Note: the PDK is modified. The flow below ran on IHP SG13G2 with a modified .lib file, in which the cells' delays, pin capacitances and power were randomly rescaled. The results are therefore not those of the original IHP SG13G2. The other PDK files (.lef, .gds, wire RC) are unchanged.

--- src/rtl/writeback_stage.sv ---
`default_nettype none
// ============================================================================
// Module   : writeback_stage
// Brief    : MEM/WB pipeline register, result select/extend, single write
//            strobe per instruction and same-cycle bypass to decode.
// Revision : 1.0 - initial release
// ============================================================================
module writeback_stage #(
  parameter int DATA_W = 32
) (
  input  logic              clk,
  input  logic              reset,
  input  logic              in_valid,
  input  logic              stall,
  input  logic              flush,
  input  logic [DATA_W-1:0] in_instruction,
  input  logic [DATA_W-1:0] in_alu_result,
  input  logic [DATA_W-1:0] in_mem_rdata,
  input  logic [DATA_W-1:0] in_pc_plus4,
  input  logic [1:0]        in_memtoreg,
  input  logic [1:0]        in_mem_size,
  input  logic              in_mem_unsigned,
  input  logic              in_regwrite,
  input  logic [1:0]        in_regdst,
  input  logic [4:0]        rs_addr,
  input  logic [4:0]        rt_addr,
  output logic [DATA_W-1:0] instruction,
  output logic [1:0]        regdst,
  output logic [DATA_W-1:0] write_data,
  output logic              regwrite,
  output logic [4:0]        wb_dest,
  output logic              fwd_rs_hit,
  output logic              fwd_rt_hit,
  output logic [DATA_W-1:0] fwd_data
);

  logic              r_valid;
  logic              r_written;
  logic [DATA_W-1:0] r_instr;
  logic [DATA_W-1:0] r_alu;
  logic [DATA_W-1:0] r_rdata;
  logic [DATA_W-1:0] r_pc4;
  logic [1:0]        r_memtoreg;
  logic [1:0]        r_size;
  logic              r_unsigned;
  logic              r_regwrite;
  logic [1:0]        r_regdst;

  logic              w_live;
  logic              w_strobe;
  logic [4:0]        w_dest;
  logic [15:0]       w_half;
  logic [7:0]        w_byte;
  logic [DATA_W-1:0] w_load;
  logic [DATA_W-1:0] w_wdata;

  always_ff @(posedge clk) begin
    if (reset) begin
      r_valid    <= 1'b0;
      r_written  <= 1'b0;
      r_instr    <= '0;
      r_alu      <= '0;
      r_rdata    <= '0;
      r_pc4      <= '0;
      r_memtoreg <= 2'b00;
      r_size     <= 2'b00;
      r_unsigned <= 1'b0;
      r_regwrite <= 1'b0;
      r_regdst   <= 2'b00;
    end else if (flush) begin
      r_valid   <= 1'b0;
      r_written <= 1'b0;
    end else if (stall) begin
      // Remember the strobe so a held instruction is written only once.
      if (w_strobe) begin
        r_written <= 1'b1;
      end
    end else begin
      r_valid    <= in_valid;
      r_written  <= 1'b0;
      r_instr    <= in_instruction;
      r_alu      <= in_alu_result;
      r_rdata    <= in_mem_rdata;
      r_pc4      <= in_pc_plus4;
      r_memtoreg <= in_memtoreg;
      r_size     <= in_mem_size;
      r_unsigned <= in_mem_unsigned;
      r_regwrite <= in_regwrite;
      r_regdst   <= in_regdst;
    end
  end

  always_comb begin
    w_dest = r_instr[20:16];
    case (r_regdst)
      2'b01:   w_dest = r_instr[15:11];
      2'b10:   w_dest = 5'd31;
      default: w_dest = r_instr[20:16];
    endcase
  end

  // $0 is not protected inside register_file, so it is filtered here.
  assign w_live   = r_valid & r_regwrite & (w_dest != 5'd0);
  assign w_strobe = w_live & ~r_written;

  // Big-endian lane select: lowest address maps to the most significant lane.
  assign w_half = r_alu[1] ? r_rdata[15:0] : r_rdata[31:16];

  always_comb begin
    w_byte = r_rdata[31:24];
    case (r_alu[1:0])
      2'b01:   w_byte = r_rdata[23:16];
      2'b10:   w_byte = r_rdata[15:8];
      2'b11:   w_byte = r_rdata[7:0];
      default: w_byte = r_rdata[31:24];
    endcase
  end

  always_comb begin
    w_load = r_rdata;
    case (r_size)
      2'b01:   w_load = {{(DATA_W-16){w_half[15] & ~r_unsigned}}, w_half};
      2'b10:   w_load = {{(DATA_W-8){w_byte[7] & ~r_unsigned}}, w_byte};
      default: w_load = r_rdata;
    endcase
  end

  always_comb begin
    w_wdata = r_alu;
    case (r_memtoreg)
      2'b01:   w_wdata = w_load;
      2'b10:   w_wdata = r_pc4;
      default: w_wdata = r_alu;
    endcase
  end

  assign instruction = r_instr;
  assign regdst      = r_regdst;
  assign write_data  = w_wdata;
  assign regwrite    = w_strobe;
  assign wb_dest     = w_dest;
  assign fwd_rs_hit  = w_live & (rs_addr == w_dest);
  assign fwd_rt_hit  = w_live & (rt_addr == w_dest);
  assign fwd_data    = w_wdata;

endmodule
`default_nettype wire

--- config.mk ---
export PLATFORM = ihp-sg13g2
export DESIGN_NAME = writeback_stage
export DESIGN_NICKNAME = d
export VERILOG_FILES = /design/src/rtl/writeback_stage.sv
export SDC_FILE = /design/constraint.sdc
export NUM_CORES = 1
export LEC_CHECK = 0
export ABC_AREA = 1
export BUFFER_PORTS_ARGS = -buffer_cell sg13g2_buf_2
export CAP_MARGIN = 20
export CORE_ASPECT_RATIO = 1.1
export CORE_UTILIZATION = 25
export DETAILED_ROUTE_END_ITERATION = 7
export GPL_TIMING_DRIVEN = 0
export LIB_FILES = /design/modified/sg13g2_stdcell_typ_1p20V_25C.lib
export PLACE_DENSITY = 0.5
export SLEW_MARGIN = 15
export SYNTH_ARGS = -nofsm -noshare
export SYNTH_HDL_FRONTEND = slang
export SYNTH_SLANG_ARGS = --single-unit
--- constraint.sdc ---
create_clock -name clk -period 2.9 [get_ports clk]
set_input_delay 0.29 -clock clk [delete_from_list [all_inputs] [get_ports clk]]
set_output_delay 0.29 -clock clk [all_outputs]
set_load 0.02 [all_outputs]
--- ihp-sg13g2_excerpts/config.mk ---
# Some lines of ihp-sg13g2/config.mk
# The design's config.mk overrides what is set with ?=.
export DONT_USE_CELLS += \
sg13g2_lgcp_1 \
sg13g2_sighold \
sg13g2_slgcp_1 \
sg13g2_dfrbp_2
export CORE_MARGIN ?= 17.5
export PLACE_DENSITY ?= 0.65
export MIN_ROUTING_LAYER    ?= Metal2
export MAX_ROUTING_LAYER    ?= Metal5
--- ihp-sg13g2_excerpts/tech.lef ---
# Some lines of ihp-sg13g2/lef/sg13g2_tech.lef
LAYER Metal2
  TYPE ROUTING ;
  DIRECTION VERTICAL ;
  PITCH 0.48 ;
  WIDTH 0.20 ;
END Metal2
LAYER Metal3
  TYPE ROUTING ;
  DIRECTION HORIZONTAL ;
  PITCH 0.42 ;
  WIDTH 0.20 ;
END Metal3
LAYER Metal4
  TYPE ROUTING ;
  DIRECTION VERTICAL ;
  PITCH 0.48 ;
  WIDTH 0.20 ;
END Metal4
LAYER Metal5
  TYPE ROUTING ;
  DIRECTION HORIZONTAL ;
  PITCH 0.42 ;
  WIDTH 0.20 ;
END Metal5
# Some lines of ihp-sg13g2/lef/sg13g2_stdcell.lef
SITE CoreSite
  CLASS CORE ;
  SIZE 0.48 BY 3.78 ;
END CoreSite
--- ihp-sg13g2_excerpts/setRC.tcl ---
# Some lines of ihp-sg13g2/setRC.tcl
# Resistance in kohm and capacitance in pF, per um of wire. Final timing uses extracted values instead.
set_layer_rc -layer Metal2 -resistance 2.53519E-03 -capacitance 1.69121E-04
set_layer_rc -layer Metal3 -resistance 1.54329E-03 -capacitance 1.82832E-04
set_layer_rc -layer Metal4 -resistance 6.31424E-04 -capacitance 1.66454E-04
set_layer_rc -layer Metal5 -resistance 6.84051E-04 -capacitance 8.57431E-05
set_wire_rc -signal -resistance 2.07259E-03 -capacitance 1.73072E-04
set_wire_rc -clock -resistance 2.48603E-03 -capacitance 1.44812E-04
--- ihp-sg13g2_excerpts/modified/cells.lib ---
/* modified .lib: these are not the original PDK's values */
/* Excerpt of the modified library that the flow read. It holds, for a selection of cell families,
   the type with the most instances after synthesis of run 1. It also covers part of the worst setup
   path after synthesis of run 1. Delay tables are given for some arcs of that path, cut to the rows
   and columns near its slews and loads. Of an arc's conditions, only those that set its delay on
   the path are kept. The other tables are samples, cut to their first index points. Other cells,
   attributes and tables are omitted. */
/* /design/modified/sg13g2_stdcell_typ_1p20V_25C.lib (modified) */
library (sg13g2_stdcell_typ_1p20V_25C) {
  delay_model : table_lookup;
  capacitive_load_unit (1,pf);
  leakage_power_unit : "1pW";
  time_unit : "1ns";
  voltage_unit : "1V";
  nom_voltage : 1.2;
  power_lut_template (POWER_7x7ds1) {
    variable_1 : input_transition_time;
    variable_2 : total_output_net_capacitance;
  }
  lu_table_template (TIMING_DELAY_7x7ds1) {
    variable_1 : input_net_transition;
    variable_2 : total_output_net_capacitance;
  }
  power_lut_template (passive_POWER_7x1ds1) {
    variable_1 : input_transition_time;
  }
  cell (sg13g2_a22oi_1) {
    area : 10.8486;
    cell_leakage_power : 205.52;
    pin (Y) {
      direction : "output";
      function : "!((A1*A2)+(B1*B2))";
      timing () {
        related_pin : "A1";
        timing_sense : negative_unate;
        timing_type : combinational;
        cell_rise (TIMING_DELAY_7x7ds1) {
          index_1 ("0.0186, 0.0966, 0.174");
          index_2 ("0.001, 0.0234");
          values ( \
            "0.0892242, 0.306157", \
            "0.135346, 0.361112", \
            "0.162773, 0.406855" \
          );
        }
      }
    }
    pin (A1) {
      direction : "input";
      capacitance : 0.00356915;
    }
    pin (A2) {
      direction : "input";
      capacitance : 0.00356004;
    }
    pin (B1) {
      direction : "input";
      capacitance : 0.00349355;
    }
    pin (B2) {
      direction : "input";
      capacitance : 0.0034677;
    }
  }
  cell (sg13g2_buf_1) {
    area : 7.2576;
    cell_leakage_power : 127.968;
    pin (X) {
      direction : "output";
      function : "A";
      timing () {
        related_pin : "A";
        timing_sense : positive_unate;
        timing_type : combinational;
        cell_rise (TIMING_DELAY_7x7ds1) {
          index_1 ("0.0186, 0.0966");
          index_2 ("0.001, 0.0234");
          values ( \
            "0.0521859, 0.121081", \
            "0.087123, 0.156689" \
          );
        }
      }
    }
    pin (A) {
      direction : "input";
      capacitance : 0.00255763;
    }
  }
  cell (sg13g2_dfrbpq_1) {
    area : 48.9888;
    cell_leakage_power : 872.982;
    pin (Q) {
      direction : "output";
      function : "IQ";
      timing () {
        related_pin : "CLK";
        timing_sense : non_unate;
        timing_type : rising_edge;
        cell_rise (TIMING_DELAY_7x7ds1) {
          index_1 ("0.0186, 0.0966, 0.174");
          index_2 ("0.039, 0.0648");
          values ( \
            "0.323144, 0.410825", \
            "0.369823, 0.457068", \
            "0.400979, 0.48821" \
          );
        }
      }
    }
    pin (CLK) {
      direction : "input";
      capacitance : 0.00249271;
      internal_power () {
        rise_power (passive_POWER_7x1ds1) {
          index_1 ("0.0186, 0.0966");
          values ( \
            "0.0131457, 0.012686" \
          );
        }
      }
    }
    pin (D) {
      direction : "input";
      capacitance : 0.00127766;
    }
    pin (RESET_B) {
      direction : "input";
      capacitance : 0.00457799;
    }
    ff (IQ,IQN) {
      clear : "RESET_B'";
      clocked_on : "CLK";
      next_state : "D";
    }
  }
  cell (sg13g2_inv_1) {
    area : 5.4432;
    cell_leakage_power : 113.406;
    pin (Y) {
      direction : "output";
      function : "!(A)";
      timing () {
        related_pin : "A";
        timing_sense : negative_unate;
        timing_type : combinational;
        cell_rise (TIMING_DELAY_7x7ds1) {
          index_1 ("0.0186, 0.0966, 0.174");
          index_2 ("0.001, 0.0234, 0.039");
          values ( \
            "0.0324922, 0.134137, 0.202456", \
            "0.0629368, 0.201259, 0.2723", \
            "0.0781457, 0.254427, 0.333754" \
          );
        }
      }
    }
    pin (A) {
      direction : "input";
      capacitance : 0.00246601;
    }
  }
  cell (sg13g2_nand2_1) {
    area : 7.2576;
    cell_leakage_power : 109.682;
    pin (Y) {
      direction : "output";
      function : "!(A*B)";
      timing () {
        related_pin : "A";
        timing_sense : negative_unate;
        timing_type : combinational;
        cell_fall (TIMING_DELAY_7x7ds1) {
          index_1 ("0.0186, 0.0966");
          index_2 ("0.001, 0.0234, 0.039");
          values ( \
            "0.0355762, 0.146488, 0.221702", \
            "0.0624588, 0.195407, 0.271609" \
          );
        }
      }
      timing () {
        related_pin : "B";
        timing_sense : negative_unate;
        timing_type : combinational;
        cell_fall (TIMING_DELAY_7x7ds1) {
          index_1 ("0.0186, 0.0966, 0.174");
          index_2 ("0.001, 0.0234, 0.039");
          values ( \
            "0.0413719, 0.151247, 0.226394", \
            "0.0704394, 0.194771, 0.270843", \
            "0.087286, 0.231704, 0.311522" \
          );
        }
      }
      internal_power () {
        related_pin : "B";
        rise_power (POWER_7x7ds1) {
          index_1 ("0.0186, 0.0966");
          index_2 ("0.001, 0.0234");
          values ( \
            "0.00159206, 0.00171248", \
            "0.00146756, 0.00160138" \
          );
        }
      }
    }
    pin (A) {
      direction : "input";
      capacitance : 0.00268391;
    }
    pin (B) {
      direction : "input";
      capacitance : 0.00276965;
    }
  }
  cell (sg13g2_nor2_1) {
    area : 7.2576;
    cell_leakage_power : 86.2404;
    pin (Y) {
      direction : "output";
      function : "!(A+B)";
      internal_power () {
        related_pin : "B";
        rise_power (POWER_7x7ds1) {
          index_1 ("0.0186, 0.0966, 0.174");
          index_2 ("0.001, 0.0234, 0.039");
          values ( \
            "0.00201821, 0.00239569, 0.00239796", \
            "0.00194284, 0.00216684, 0.00219893", \
            "0.00208206, 0.00214686, 0.00216406" \
          );
        }
      }
    }
    pin (A) {
      direction : "input";
      capacitance : 0.00285824;
    }
    pin (B) {
      direction : "input";
      capacitance : 0.00274392;
    }
  }
  cell (sg13g2_nor2b_1) {
    area : 9.072;
    pin (Y) {
      direction : "output";
      function : "!(A+!B_N)";
      timing () {
        related_pin : "A";
        timing_sense : negative_unate;
        timing_type : combinational;
        cell_rise (TIMING_DELAY_7x7ds1) {
          index_1 ("0.0186, 0.0966");
          index_2 ("0.001, 0.0234");
          values ( \
            "0.0374413, 0.178173", \
            "0.0617493, 0.215562" \
          );
        }
      }
    }
    pin (A) {
      direction : "input";
      capacitance : 0.00274807;
    }
    pin (B_N) {
      direction : "input";
      capacitance : 0.00212997;
    }
  }
  cell (sg13g2_tiehi) {
    area : 7.2576;
    cell_leakage_power : 92.3251;
    pin (L_HI) {
      direction : "output";
      function : "1";
    }
  }
  cell (sg13g2_xnor2_1) {
    area : 14.5152;
    cell_leakage_power : 329.156;
    pin (Y) {
      direction : "output";
      function : "!(A^B)";
    }
    pin (A) {
      direction : "input";
      capacitance : 0.00505961;
    }
    pin (B) {
      direction : "input";
      capacitance : 0.00457948;
    }
  }
  cell (sg13g2_xor2_1) {
    area : 14.5152;
    pin (X) {
      direction : "output";
      function : "(A^B)";
      timing () {
        related_pin : "A";
        timing_sense : positive_unate;
        timing_type : combinational;
        when : "!B";
        cell_rise (TIMING_DELAY_7x7ds1) {
          index_1 ("0.0966, 0.174, 0.3294");
          index_2 ("0.001, 0.0234");
          values ( \
            "0.12392, 0.275685", \
            "0.152318, 0.303362", \
            "0.194181, 0.344395" \
          );
        }
      }
    }
    pin (A) {
      direction : "input";
      capacitance : 0.00517074;
    }
    pin (B) {
      direction : "input";
      capacitance : 0.00462205;
    }
  }
}
# results with the modified .lib
Cells and area after synthesis of run 1, for the excerpt's cell types
Cells by type
  nor2_1: count 323, total area 2344.2 µm²
  dfrbpq_1: count 138, total area 6760.5 µm²
  nand2_1: count 112, total area 812.9 µm²
  buf_1: count 82, total area 595.1 µm²
  a22oi_1: count 33, total area 358.0 µm²
  inv_1: count 27, total area 147.0 µm²
  nor2b_1: count 14, total area 127.0 µm²
  xnor2_1: count 5, total area 72.6 µm²
  xor2_1: count 2, total area 29.0 µm²
  tiehi: count 1, total area 7.3 µm²
  other types (14): count 234, total area 2186.4 µm²
  all cells: count 971, total area 13439.8 µm²

Worst setup path after synthesis of run 1, arc by arc
No wires, ideal clock.
Launch
  path kind: reg-to-output
  clock arrival at the launching flip-flop: 0.0000 ns
Arcs
  dfrbpq_1: timing arc CLK->Q, transitions rise->rise, input slew 0.0000 ns, load capacitance 0.0407 pF, arc delay 0.3180 ns
  xor2_1: timing arc A->X, transitions rise->rise, input slew 0.2106 ns, load capacitance 0.0113 pF, arc delay 0.2313 ns
  nor2b_1: timing arc A->Y, transitions rise->fall, input slew 0.1539 ns, load capacitance 0.0053 pF, arc delay 0.0738 ns
  nor2b_1: timing arc A->Y, transitions fall->rise, input slew 0.0514 ns, load capacitance 0.0228 pF, arc delay 0.1901 ns
  nor2b_1: timing arc A->Y, transitions rise->fall, input slew 0.2164 ns, load capacitance 0.0027 pF, arc delay 0.0706 ns
  nor2_1: timing arc B->Y, transitions fall->rise, input slew 0.0519 ns, load capacitance 0.0029 pF, arc delay 0.0602 ns
  nand2_1: timing arc B->Y, transitions rise->fall, input slew 0.0520 ns, load capacitance 0.0027 pF, arc delay 0.0625 ns
  nor2b_1: timing arc A->Y, transitions fall->rise, input slew 0.0379 ns, load capacitance 0.0027 pF, arc delay 0.0545 ns
  nand2_1: timing arc A->Y, transitions rise->fall, input slew 0.0481 ns, load capacitance 0.0027 pF, arc delay 0.0547 ns
  nor2b_1: timing arc A->Y, transitions fall->rise, input slew 0.0416 ns, load capacitance 0.0200 pF, arc delay 0.1672 ns
At the end point
  data arrival time: 1.2828 ns
  data required time: 2.6100 ns
  path slack: 1.3272 ns

# results with the modified .lib
==> results of run 1 <==
[worst paths after layout]
path	cells past startpoint	start	to
min reg2reg	2	r_written$_SDFFE_PP0P_	r_written$_SDFFE_PP0P_
min	2	flush	r_valid$_SDFFE_PP0N_
max	9	r_memtoreg[1]$_SDFFE_PP0P_	write_data[8]
max reg2reg	8	regdst[1]$_SDFFE_PP0P_	r_written$_SDFFE_PP0P_
[cell usage after synthesis (5+ instances only)]
master    count
buf_2        12
a21oi_1      14
nor3_1      148
nand2_1     112
nand2_2       8
xnor2_1       5
a22oi_1      33
nor2b_1      14
nand3_1      26
buf_1        82
nor2_1      323
inv_1        27
nand2b_1      7
nor2_2        6
dfrbpq_1    138
[per-stage QoR]
step	cell area (um2)	hold WS (ns)	setup slack (ns)	util, %	instances
after floorplan	14400	0.331	1.33	-	1108
after global placement	16700	0.350	0.890	31.9	1363
after detailed placement	17200	0.353	0.679	32.7	1424
after CTS	18800	0.0143	0.228	35.7	1483
after global routing	18800	0.0168	0.0508	35.7	1483
final	18800	0.0467	0.336	35.7	1483
[per-layer routing]
layer   track usage (%)  vias up  part of all wire [%]
Metal1                -     4091                     -
Metal2             18.0     3248                    52
Metal4           0.0545        0                   1.4
Metal3             13.0       77                    47
Metal5                0        -                     0
[area by class of cell]
| type | instances | area (um2) | share of cell area [%] |
|---|---|---|---|
| Multi-Input combinational cell | 705 | 5760 | 30.7 |
| Clock buffer | 59 | 1580 | 8.40 |
| Buffer | 96 | 733 | 3.91 |
| Timing Repair Buffer | 316 | 2760 | 14.7 |
| Inverter | 31 | 183 | 0.976 |
| Tie cell | 138 | 1000 | 5.34 |
| Sequential cell | 138 | 6760 | 36.0 |
[registers in the layout, summed over array words and instances, names as in the netlist]
signal and cells:
instruction 32, r_alu 32, r_pc4 32, r_rdata 32, r_memtoreg 2, r_size 2
regdst 2, r_regwrite 1, r_unsigned 1, r_valid 1, r_written 1
[where the power goes]
part           internal (mW)  switching, mW
Combinational          0.297          0.398
Sequential              3.23         0.0541
Clock                   2.11          0.745
[cell families (layout without fill, tap and decap cells)]
family / Yosys count / in the layout / share of synthesized area, %
flip-flops: 138 / 138 / 50.3
buffers and inverters: 127 / 502 / 6.82
AND/OR/NAND/NOR: 651 / 651 / 38.5
AO/OA/AOI/OAI: 47 / 47 / 3.61
other: 1 / 138 / 0.0540
XOR/XNOR: 7 / 7 / 0.756
==> insert_results.sql, run 1 <==
INSERT INTO impl_metrics (metric_group, metric, value, unit) VALUES
('floorplanning', 'boundaryPins', '257', ''),
('logic_synthesis', 'synth_ff_type', 'dfrbpq_1', ''),
('run_status', 'status', 'finished, violations left', ''),
('logic_synthesis', 'yosys-top-cells-area', 'dfrbpq_1, nor2_1, nor3_1', ''),
('clocking', 'cts_max_level', '5', ''),
('run_status', 'failed_checks', 'max-fanout violations', ''),
('global_route', 'grt.total_usage', '7.64', '%'),
('logic_synthesis', 'yosys.area.top_type_share', '50.3', '%'),
('floorplanning', 'design.core.area', '0.0526', 'mm2'),
('clocking', 'holdBufCountCts', '0', ''),
('timing', 'layout_min_cycle_time', '2.56', 'ns'),
('floorplanning', 'num_tap_cells', '0', ''),
('timing', 'setup_viol', '0', ''),
('clocking', 'postCtsSetupBuffers', '0', ''),
('route', 'drt_iter0_drc', '277', ''),
('setup_path', 'cp_startpoint_kind', 'flip-flop', ''),
('timing', 'final-max-slew-violation-count', '0', ''),
('setup_path', 'family_of_cells_with_the_greatest_summed_delay_on_the_critical_path', 'buffers and inverters', ''),
('final_layout', 'num-nets-final', '1626', ''),
('route', 'wl_metal4', '580', 'um'),
('route', 'first_pass_iters', '5', ''),
('logic_synthesis', 'syn-instance-count', '971', ''),
('timing', 'final_hold_viol_count', '0', ''),
('clocking', 'clock_slew_at_reported_path_ffs', '0.03', 'ns'),
('logic_synthesis', 'post_synth_design_cell_area', '0.0134', 'mm2'),
('route', 'route.layer.metal2.wl', '21.3', 'mm'),
('timing', 'setup_tns', '0', 'ns'),
('place', 'gp_congestion', '0.575', ''),
('route', 'vias_after_detailed_routing', '7416', ''),
('final_layout', 'mostFrequentLayoutCell', 'nor2_1', ''),
('timing', 'grt_setup_unrepaired', 'false', ''),
('global_route', 'first_global_vias', '8122', ''),
('route', 'postRouteAntennaNets', '0', ''),
('floorplanning', 'die_width', '256', 'um'),
('logic_synthesis', 'avgSynthCellArea', '13.8', 'um2'),
('clocking', 'insertion_delay', '0.40', 'ns'),
('logic_synthesis', 'post_synth_num_cell_types', '24', ''),
('clocking', 'clock_path_buffers', '3', ''),
('final_layout', 'fillers', '3564', ''),
('logic_synthesis', 'synthDominantAreaCellType', 'dfrbpq_1', ''),
('flow_run', 'max-cap-violations', '0', ''),
('timing', 'fanout_violations', '1', ''),
('floorplanning', 'initial_core_util', '25.6', '%'),
('final_layout', 'layout_common_cells', 'nor2_1, buf_2, buf_1, nor3_1', ''),
('setup_path', 'path_cells', 'nor2b_1 -> buf_1 -> nor2_1 -> buf_2 -> buf_1 -> a22oi_1 -> nand2_1 -> buf_1 -> buf_2', ''),
('worst_hold_path', 'hold_class', 'in -> reg', ''),
('logic_synthesis', 'synth_sequential_area_ratio', '50.3', '%'),
('timing', 'timing_worst_slew_pin_value', '0.426', 'ns'),
('floorplanning', 'die_height', '278', 'um'),
('clocking', 'clock-root-buffer', 'buf_8', ''),
('place', 'place_hpwl', '34.2', 'mm'),
('route', 'route.detailed.wl_per_inst', '27.8', 'um'),
('clocking', 'cts_tree', 'built', ''),
('route', 'drcViolationCount', '0', ''),
('pwr', 'leakage', '3410', 'nW'),
('final_layout', 'drive_gt1_share', '23.0', '%'),
('place', 'placement.io_buffers', '255', ''),
('clocking', 'numClockSinks', '138', ''),
('setup_path', 'critical_path_arrival', '2.27', 'ns'),
('global_route', 'grt_overflow', '0', ''),
('timing', 'fmaxAchievable', '390', 'MHz'),
('final_layout', 'layout-area-overhead-vs-synth', '39.6', '%'),
('floorplanning', 'floorplan.die_area', '0.0712', 'mm2'),
('global_route', 'grt_start_max_net_pins', '17', ''),
('setup_path', 'critical_path_peak_fanout', '8', ''),
('timing', 'final.setup_skew', '0.00464', 'ns'),
('timing', 'slew_hr', '83.0', '%'),
('setup_path', 'worst_setup_path_end_kind', 'primary output', ''),
('setup_path', 'cp_slowest_cell', 'nor2_1', ''),
('setup_path', 'setup.worst_path.class', 'reg -> out', ''),
('setup_path', 'cp_max_stage_delay', '0.40', 'ns');
Power figures use the tool's default switching activity.
==> run 2, diff against run 1 <==
==> constraint.sdc (replaced) <==
create_clock -name clk -period 2.9 [get_ports clk]
set_input_delay 0.145 -clock clk [delete_from_list [all_inputs] [get_ports clk]]
set_output_delay 0.145 -clock clk [all_outputs]
set_load 0.02 [all_outputs]
# results with the modified .lib
==> run 2 against run 1 <==
Compared with the run above: the flow still finishes with violations (max-fanout violations); via count grew 7.5%; sequential cell count is the same; core utilization grew 4.3 points; critical path type unchanged.
==> insert_results.sql, run 2 (synthesis gave the netlist of run 1 again) <==
INSERT INTO impl_metrics (metric_group, metric, value, unit) VALUES
('setup_path', 'cp_startpoint_kind', 'flip-flop', ''),
('global_route', 'antenna_violations_before_repair', '0', ''),
('global_route', 'grt_first_pass_wirelength', '63.2', 'mm'),
('setup_path', 'path_cells', 'nor2b_1 -> buf_1 -> nor2_1 -> buf_2 -> buf_1 -> a22oi_1 -> nand2_1 -> buf_1 -> buf_2', ''),
('timing', 'setup_viol', '0', ''),
('pwr', 'p_clk_share', '41.0', '%'),
('setup_path', 'crit_path_frequent_cell', 'buf_1', ''),
('route', 'postRouteAntennaNets', '0', ''),
('clocking', 'postCtsSetupBuffers', '0', ''),
('clocking', 'holdBufCountCts', '137', ''),
('timing', 'slew_hr', '82.7', '%'),
('setup_path', 'worst_setup_path_end_kind', 'primary output', ''),
('final_layout', 'num-nets-final', '1763', ''),
('timing', 'layout_min_cycle_time', '2.43', 'ns'),
('flow_run', 'max-cap-violations', '0', ''),
('setup_path', 'critical_path_arrival', '2.28', 'ns'),
('route', 'route.detailed.vias_per_inst', '4.92', ''),
('final_layout', 'num_antenna_cells', '0', ''),
('global_route', 'grt_overflow', '0', ''),
('pwr', 'power.share.switching', '17.5', '%'),
('floorplanning', 'placementRows', '63', ''),
('floorplanning', 'floorplan.die_area', '0.0712', 'mm2'),
('floorplanning', 'initial_core_util', '25.6', '%'),
('pwr', 'ir_drop', '5.81', 'mV'),
('run_status', 'failed_checks', 'max-fanout violations', ''),
('timing', 'final_hold_viol_count', '0', ''),
('global_route', 'grt_start_max_net_pins', '17', ''),
('final_layout', 'layout_common_cells', 'nor2_1, buf_2, buf_1, nor3_1', ''),
('pwr', 'combPwrFrac', '12.0', '%'),
('floorplanning', 'num_tap_cells', '0', ''),
('floorplanning', 'die_height', '278', 'um'),
('timing', 'fanout_violations', '1', ''),
('setup_path', 'combined_buffer_and_inverter_count_along_the_critical_path', '5', ''),
('setup_path', 'critical_path_peak_fanout', '8', ''),
('route', 'vias_after_detailed_routing', '7973', ''),
('pwr', 'power_density', '333', 'mW/mm2'),
('place', 'placement.io_buffers', '255', ''),
('timing', 'timing_worst_slew_pin_value', '0.435', 'ns'),
('global_route', 'grt.total_usage', '7.93', '%'),
('final_layout', 'drive_gt1_share', '21.0', '%'),
('pwr', 'seqPwrFrac', '47.0', '%'),
('setup_path', 'setup.worst_path.class', 'reg -> out', ''),
('timing', 'final-max-slew-violation-count', '0', ''),
('worst_hold_path', 'hold_class', 'in -> reg', ''),
('clocking', 'clock_slew_at_reported_path_ffs', '0.03', 'ns'),
('floorplanning', 'design.core.area', '0.0526', 'mm2'),
('setup_path', 'required', '2.76', 'ns'),
('floorplanning', 'boundaryPins', '257', ''),
('setup_path', 'cp_max_stage_delay', '0.40', 'ns'),
('setup_path', 'cp_slowest_cell', 'nor2_1', ''),
('clocking', 'clock_path_buffers', '3', ''),
('route', 'route.detailed.wl_per_inst', '26.4', 'um'),
('clocking', 'clock-root-buffer', 'buf_8', ''),
('route', 'drcViolationCount', '0', ''),
('floorplanning', 'die_width', '256', 'um'),
('run_status', 'status', 'finished, violations left', ''),
('clocking', 'numClockSinks', '138', ''),
('clocking', 'insertion_delay', '0.41', 'ns'),
('timing', 'fmaxAchievable', '412', 'MHz'),
('pwr', 'leakage', '3240', 'nW'),
('clocking', 'resize_count_post_cts', '0', ''),
('global_route', 'first_global_vias', '8689', ''),
('final_layout', 'mostFrequentLayoutCell', 'nor2_1', ''),
('clocking', 'cts_max_level', '5', ''),
('timing', 'layout_worst_path_cycle_share', '83.8', '%'),
('setup_path', 'family_of_cells_with_the_greatest_summed_delay_on_the_critical_path', 'buffers and inverters', ''),
('route', 'drt_iter0_drc', '286', ''),
('place', 'place_hpwl', '34.2', 'mm'),
('route', 'first_pass_iters', '5', ''),
('place', 'gp_congestion', '0.575', ''),
('route', 'drt_wl_total', '42.8', 'mm'),
('timing', 'final.setup_skew', '0.00548', 'ns'),
('final_layout', 'layout-area-overhead-vs-synth', '56.3', '%'),
('final_layout', 'postLayoutCoreUtil', '39.9', '%'),
('timing', 'grt_setup_unrepaired', 'false', ''),
('pwr', 'power.internal', '5.77', 'mW'),
('pwr', 'p_switching', '1.22', 'mW'),
('timing', 'setup_tns', '0', 'ns'),
('clocking', 'numCtsBuffers', '49', ''),
('clocking', 'cts_tree', 'built', '');
-- run 2: changes by cell type in the layout (fill, tap and decap cells not counted) --
cell	change
dlygate4sd3_1	+137
-- run 2: area by class of cell --
type                    instances  area [um2]
tie cells                     138        1000
inverters                      31         183
plain buffers                  96         733
clock buffers                  59        1580
multi-input cells             705        5760
flip-flops and latches        138        6760
fillers                      3412       31600
repair buffers                453        4990
-- run 2: path summary, 6_finish.rpt --
check | startpoint | endpoint | slack, ns | cells past startpoint
worst max-delay path | r_memtoreg[1]$_SDFFE_PP0P_ | write_data[8] | 0.47 | 9
worst min-delay path | in_pc_plus4[9] | r_pc4[9]$_SDFFE_PP0P_ | 0.02 | 3
worst max register to register | regdst[1]$_SDFFE_PP0P_ | r_written$_SDFFE_PP0P_ | 1.54 | 8
worst min register to register | r_written$_SDFFE_PP0P_ | r_written$_SDFFE_PP0P_ | 0.36 | 2
-- run 2: worst register-to-register path: cells and delay by family (launching register included) --
kind / cells / stage delay [ns]
xor+xnor: 1 / 0.26
flops: 1 / 0.31
simple gates: 7 / 0.65
-- run 2: power by group through the flow --
stage                     clock network (mW)  logic [mW]  registers (mW)
after floorplan                            0       0.357            3.31
after global placement                     0       0.668            3.31
after detailed placement                   0       0.699            3.32
after CTS                               2.90       0.845            3.29
after global routing                    2.99       0.924            3.30
final                                   2.86       0.841            3.29
-- run 2: stage by stage --
step | setup slack (ns) | hold WS [ns] | total power [mW] | instances | cell area [um2]
after global placement | 1.04 | 0.297 | 3.98 | 1363 | 16700
after detailed placement | 0.824 | 0.308 | 4.01 | 1424 | 17200
final | 0.470 | 0.0235 | 6.99 | 1620 | 21000
after floorplan | 1.47 | 0.215 | 3.66 | 1108 | 14400
after CTS | 0.373 | 0.00103 | 7.03 | 1620 | 21000
after global routing | 0.196 | 0.00900 | 7.22 | 1620 | 21000
-- run 2: layer usage --
layer,GRT usage [%],up-vias,routed length (um)
Metal1,-,4362,-
Metal2,19.1,3515,22500
Metal3,13.1,96,19600
Metal4,0.0424,0,678
Metal5,0,-,0
==> run 3, diff against run 2 <==
--- a/config.mk
+++ b/config.mk
@@ -13,7 +13,7 @@
 export DETAILED_ROUTE_END_ITERATION = 7
 export GPL_TIMING_DRIVEN = 0
 export LIB_FILES = /design/modified/sg13g2_stdcell_typ_1p20V_25C.lib
-export PLACE_DENSITY = 0.5
+export PLACE_DENSITY = 0.52
 export SLEW_MARGIN = 15
 export SYNTH_ARGS = -nofsm -noshare
 export SYNTH_HDL_FRONTEND = slang
==> constraint.sdc (replaced) <==
create_clock -name clk -period 2 [get_ports clk]
set_input_delay 0.1 -clock clk [delete_from_list [all_inputs] [get_ports clk]]
set_output_delay 0.1 -clock clk [all_outputs]
set_load 0.02 [all_outputs]
# results with the modified .lib
==> run 3 against run 2 <==
Compared with the run above: the run still ends with max-fanout violations unresolved; critical endpoint is now write_data[18]; global-route usage hardly changed; sequential cell count stayed put; clock power is 45% higher; total power is 47% higher; cell area is 5.0% higher; worst setup slack worse by 0.44 ns.
==> insert_results.sql, run 3 (synthesis gave the netlist of run 1 again) <==
INSERT INTO impl_metrics (metric_group, metric, value, unit) VALUES
('run_status', 'failed_checks', 'max-fanout violations', ''),
('clocking', 'cts_max_level', '5', ''),
('timing', 'hold_slack', '0.159', 'ns'),
('setup_path', 'critical_path_peak_fanout', '8', ''),
('route', 'route.detailed.vias_per_inst', '5.01', ''),
('setup_path', 'required', '1.90', 'ns'),
('route', 'drt_iter0_drc', '323', ''),
('final_layout', 'num_antenna_cells', '0', ''),
('pwr', 'power', '10.3', 'mW'),
('clocking', 'insertion_delay', '0.41', 'ns'),
('final_layout', 'mostFrequentLayoutCell', 'nor2_1', ''),
('final_layout', 'num-nets-final', '1791', ''),
('timing', 'setup_viol', '0', ''),
('pwr', 'leakage', '3180', 'nW'),
('floorplanning', 'initial_core_util', '25.6', '%'),
('route', 'postRouteAntennaNets', '0', ''),
('clocking', 'clock_path_buffers', '3', ''),
('floorplanning', 'die_width', '256', 'um'),
('place', 'place_hpwl', '34.3', 'mm'),
('global_route', 'grt.total_usage', '7.96', '%'),
('clocking', 'numClockSinks', '138', ''),
('setup_path', 'worst_setup_path_end_kind', 'primary output', ''),
('timing', 'slew_hr', '87.5', '%'),
('clocking', 'clock_slew_at_reported_path_ffs', '0.02', 'ns'),
('floorplanning', 'boundaryPins', '257', ''),
('route', 'route.detailed.wl_per_inst', '26.5', 'um'),
('setup_path', 'setup.worst_path.class', 'reg -> out', ''),
('final_layout', 'layout-area-overhead-vs-synth', '64.0', '%'),
('timing', 'fmaxAchievable', '506', 'MHz'),
('setup_path', 'cp_startpoint_kind', 'flip-flop', ''),
('global_route', 'antenna_violations_before_repair', '0', ''),
('timing', 'final_hold_viol_count', '0', ''),
('place', 'gp_congestion', '0.587', ''),
('setup_path', 'critical_path_arrival', '1.87', 'ns'),
('timing', 'fanout_violations', '1', ''),
('route', 'drcViolationCount', '0', ''),
('global_route', 'grt_first_pass_wirelength', '63.5', 'mm'),
('route', 'drt_wl_total', '43.7', 'mm'),
('timing', 'layout_worst_path_cycle_share', '98.7', '%'),
('timing', 'final-max-slew-violation-count', '0', ''),
('setup_path', 'crit_path_frequent_cell', 'nand2_2', ''),
('floorplanning', 'floorplan.die_area', '0.0712', 'mm2'),
('route', 'first_pass_iters', '5', ''),
('floorplanning', 'die_height', '278', 'um'),
('floorplanning', 'placementRows', '63', ''),
('run_status', 'status', 'finished, violations left', ''),
('setup_path', 'combined_buffer_and_inverter_count_along_the_critical_path', '7', ''),
('clocking', 'numCtsBuffers', '49', ''),
('global_route', 'grt_overflow', '0', ''),
('timing', 'grt_setup_unrepaired', 'true', ''),
('setup_path', 'critical_path_depth_in_cells', '15', ''),
('pwr', 'ir_drop', '9.17', 'mV'),
('timing', 'layout_min_cycle_time', '1.97', 'ns'),
('flow_run', 'max-cap-violations', '0', ''),
('setup_path', 'path_cells', 'inv_4 -> nor2_2 -> inv_4 -> buf_8 -> nor2_2 -> nand2_2 -> nand2_2 -> nand2_2 -> buf_8 -> buf_16 -> nand3_1 -> nand2_2 -> nand2_2 -> buf_2 -> buf_8', ''),
('clocking', 'cts_tree', 'built', ''),
('floorplanning', 'design.core.area', '0.0526', 'mm2'),
('final_layout', 'layout_common_cells', 'nor2_1, buf_2, nor3_1, dlygate4sd3_1, tiehi', ''),
('clocking', 'clock-root-buffer', 'buf_8', ''),
('route', 'vias_after_detailed_routing', '8251', ''),
('worst_hold_path', 'timing.hold.worst_path_depth', '4', ''),
('final_layout', 'drive_gt1_share', '28.2', '%'),
('worst_hold_path', 'hold_class', 'in -> reg', ''),
('place', 'placement.io_buffers', '255', ''),
('floorplanning', 'num_tap_cells', '0', ''),
('global_route', 'first_global_vias', '8815', ''),
('timing', 'final.setup_skew', '0.00412', 'ns'),
('setup_path', 'worst-r2r-cell-count', '8', ''),
('global_route', 'grt_start_max_net_pins', '17', ''),
('timing', 'timing_worst_slew_pin_value', '0.313', 'ns'),
('setup_path', 'cp_slowest_cell', 'dfrbpq_2', ''),
('setup_path', 'family_of_cells_with_the_greatest_summed_delay_on_the_critical_path', 'simple AND/OR/NAND/NOR gates', ''),
('pwr', 'power_density', '467', 'mW/mm2'),
('setup_path', 'cp_max_stage_delay', '0.24', 'ns');
==> run 3: cell types whose count changed in the layout (fill, tap and decap cells not counted), sizes merged <==
| cell | previous run | this run |
|---|---|---|
| dlygate4sd3 | 137 | 141 |
| buf | 471 | 495 |
==> run 3: power by group <==
group          internal [mW]  switching, mW  total, mW
clock network           3.06           1.10       4.16
registers               4.69         0.0803       4.77
logic                  0.722          0.649       1.37
total                   8.48           1.82       10.3
==> run 3: metrics by stage <==
| step | instances | util (%) | worst slack, ns | instance area [um2] | TNS (ns) |
|---|---|---|---|---|---|
| 2_1_floorplan | 1108 | - | 0.617 | 14400 | 0 |
| 3_3_place_gp | 1363 | 31.9 | 0.146 | 16700 | 0 |
| 3_5_place_dp | 1424 | 32.7 | -0.0149 | 17200 | -0.0474 |
| 4_1_cts | 1633 | 40.5 | 0.00265 | 21300 | 0 |
| 5_1_grt | 1648 | 41.9 | -0.112 | 22000 | -1.68 |
| 6_report | 1648 | 41.9 | 0.0256 | 22000 | 0 |
==> run 3: repair_timing <==
action,CTS,global route
hold buffers,141,0
pin swaps,8,16
setup buffers,9,20
gates resized for setup,46,107
setup endpoints to repair,63,79
hold endpoints to repair,138,0
==> run 3: tightest hold or removal path, delay by kind of cell <==
kind	cells	cell delay, ns
buf+inv	3	0.36
simple gates	1	0.05
==> run 3: worst paths after layout <==
| check | slack [ns] | endpoint | start |
|---|---|---|---|
| worst max register to register | 0.68 | r_written$_SDFFE_PP0P_ | regdst[0]$_SDFFE_PP0P_ |
| worst min-delay path | 0.16 | r_alu[16]$_SDFFE_PP0P_ | reset |
| worst max-delay path | 0.03 | write_data[18] | r_size[1]$_SDFFE_PP0P_ |
| worst min register to register | 0.37 | r_written$_SDFFE_PP0P_ | r_written$_SDFFE_PP0P_ |
==> run 3: layer usage <==
layer / wire length, um / GRT usage, % / vias up
Metal1: - / - / 4421
Metal2: 22400 / 18.6 / 3696
Metal3: 20300 / 13.5 / 134
Metal4: 991 / 0.115 / 0
Metal5: 0 / 0 / -
==> run 3: final cells by class <==
type | count | area [um2]
Tie cell | 138 | 1000
Timing Repair Buffer | 486 | 5660
Buffer | 91 | 777
Multi-Input combinational cell | 705 | 6080
Sequential cell | 138 | 6770
Fill cell | 3339 | 30500
Clock buffer | 59 | 1580
Inverter | 31 | 191
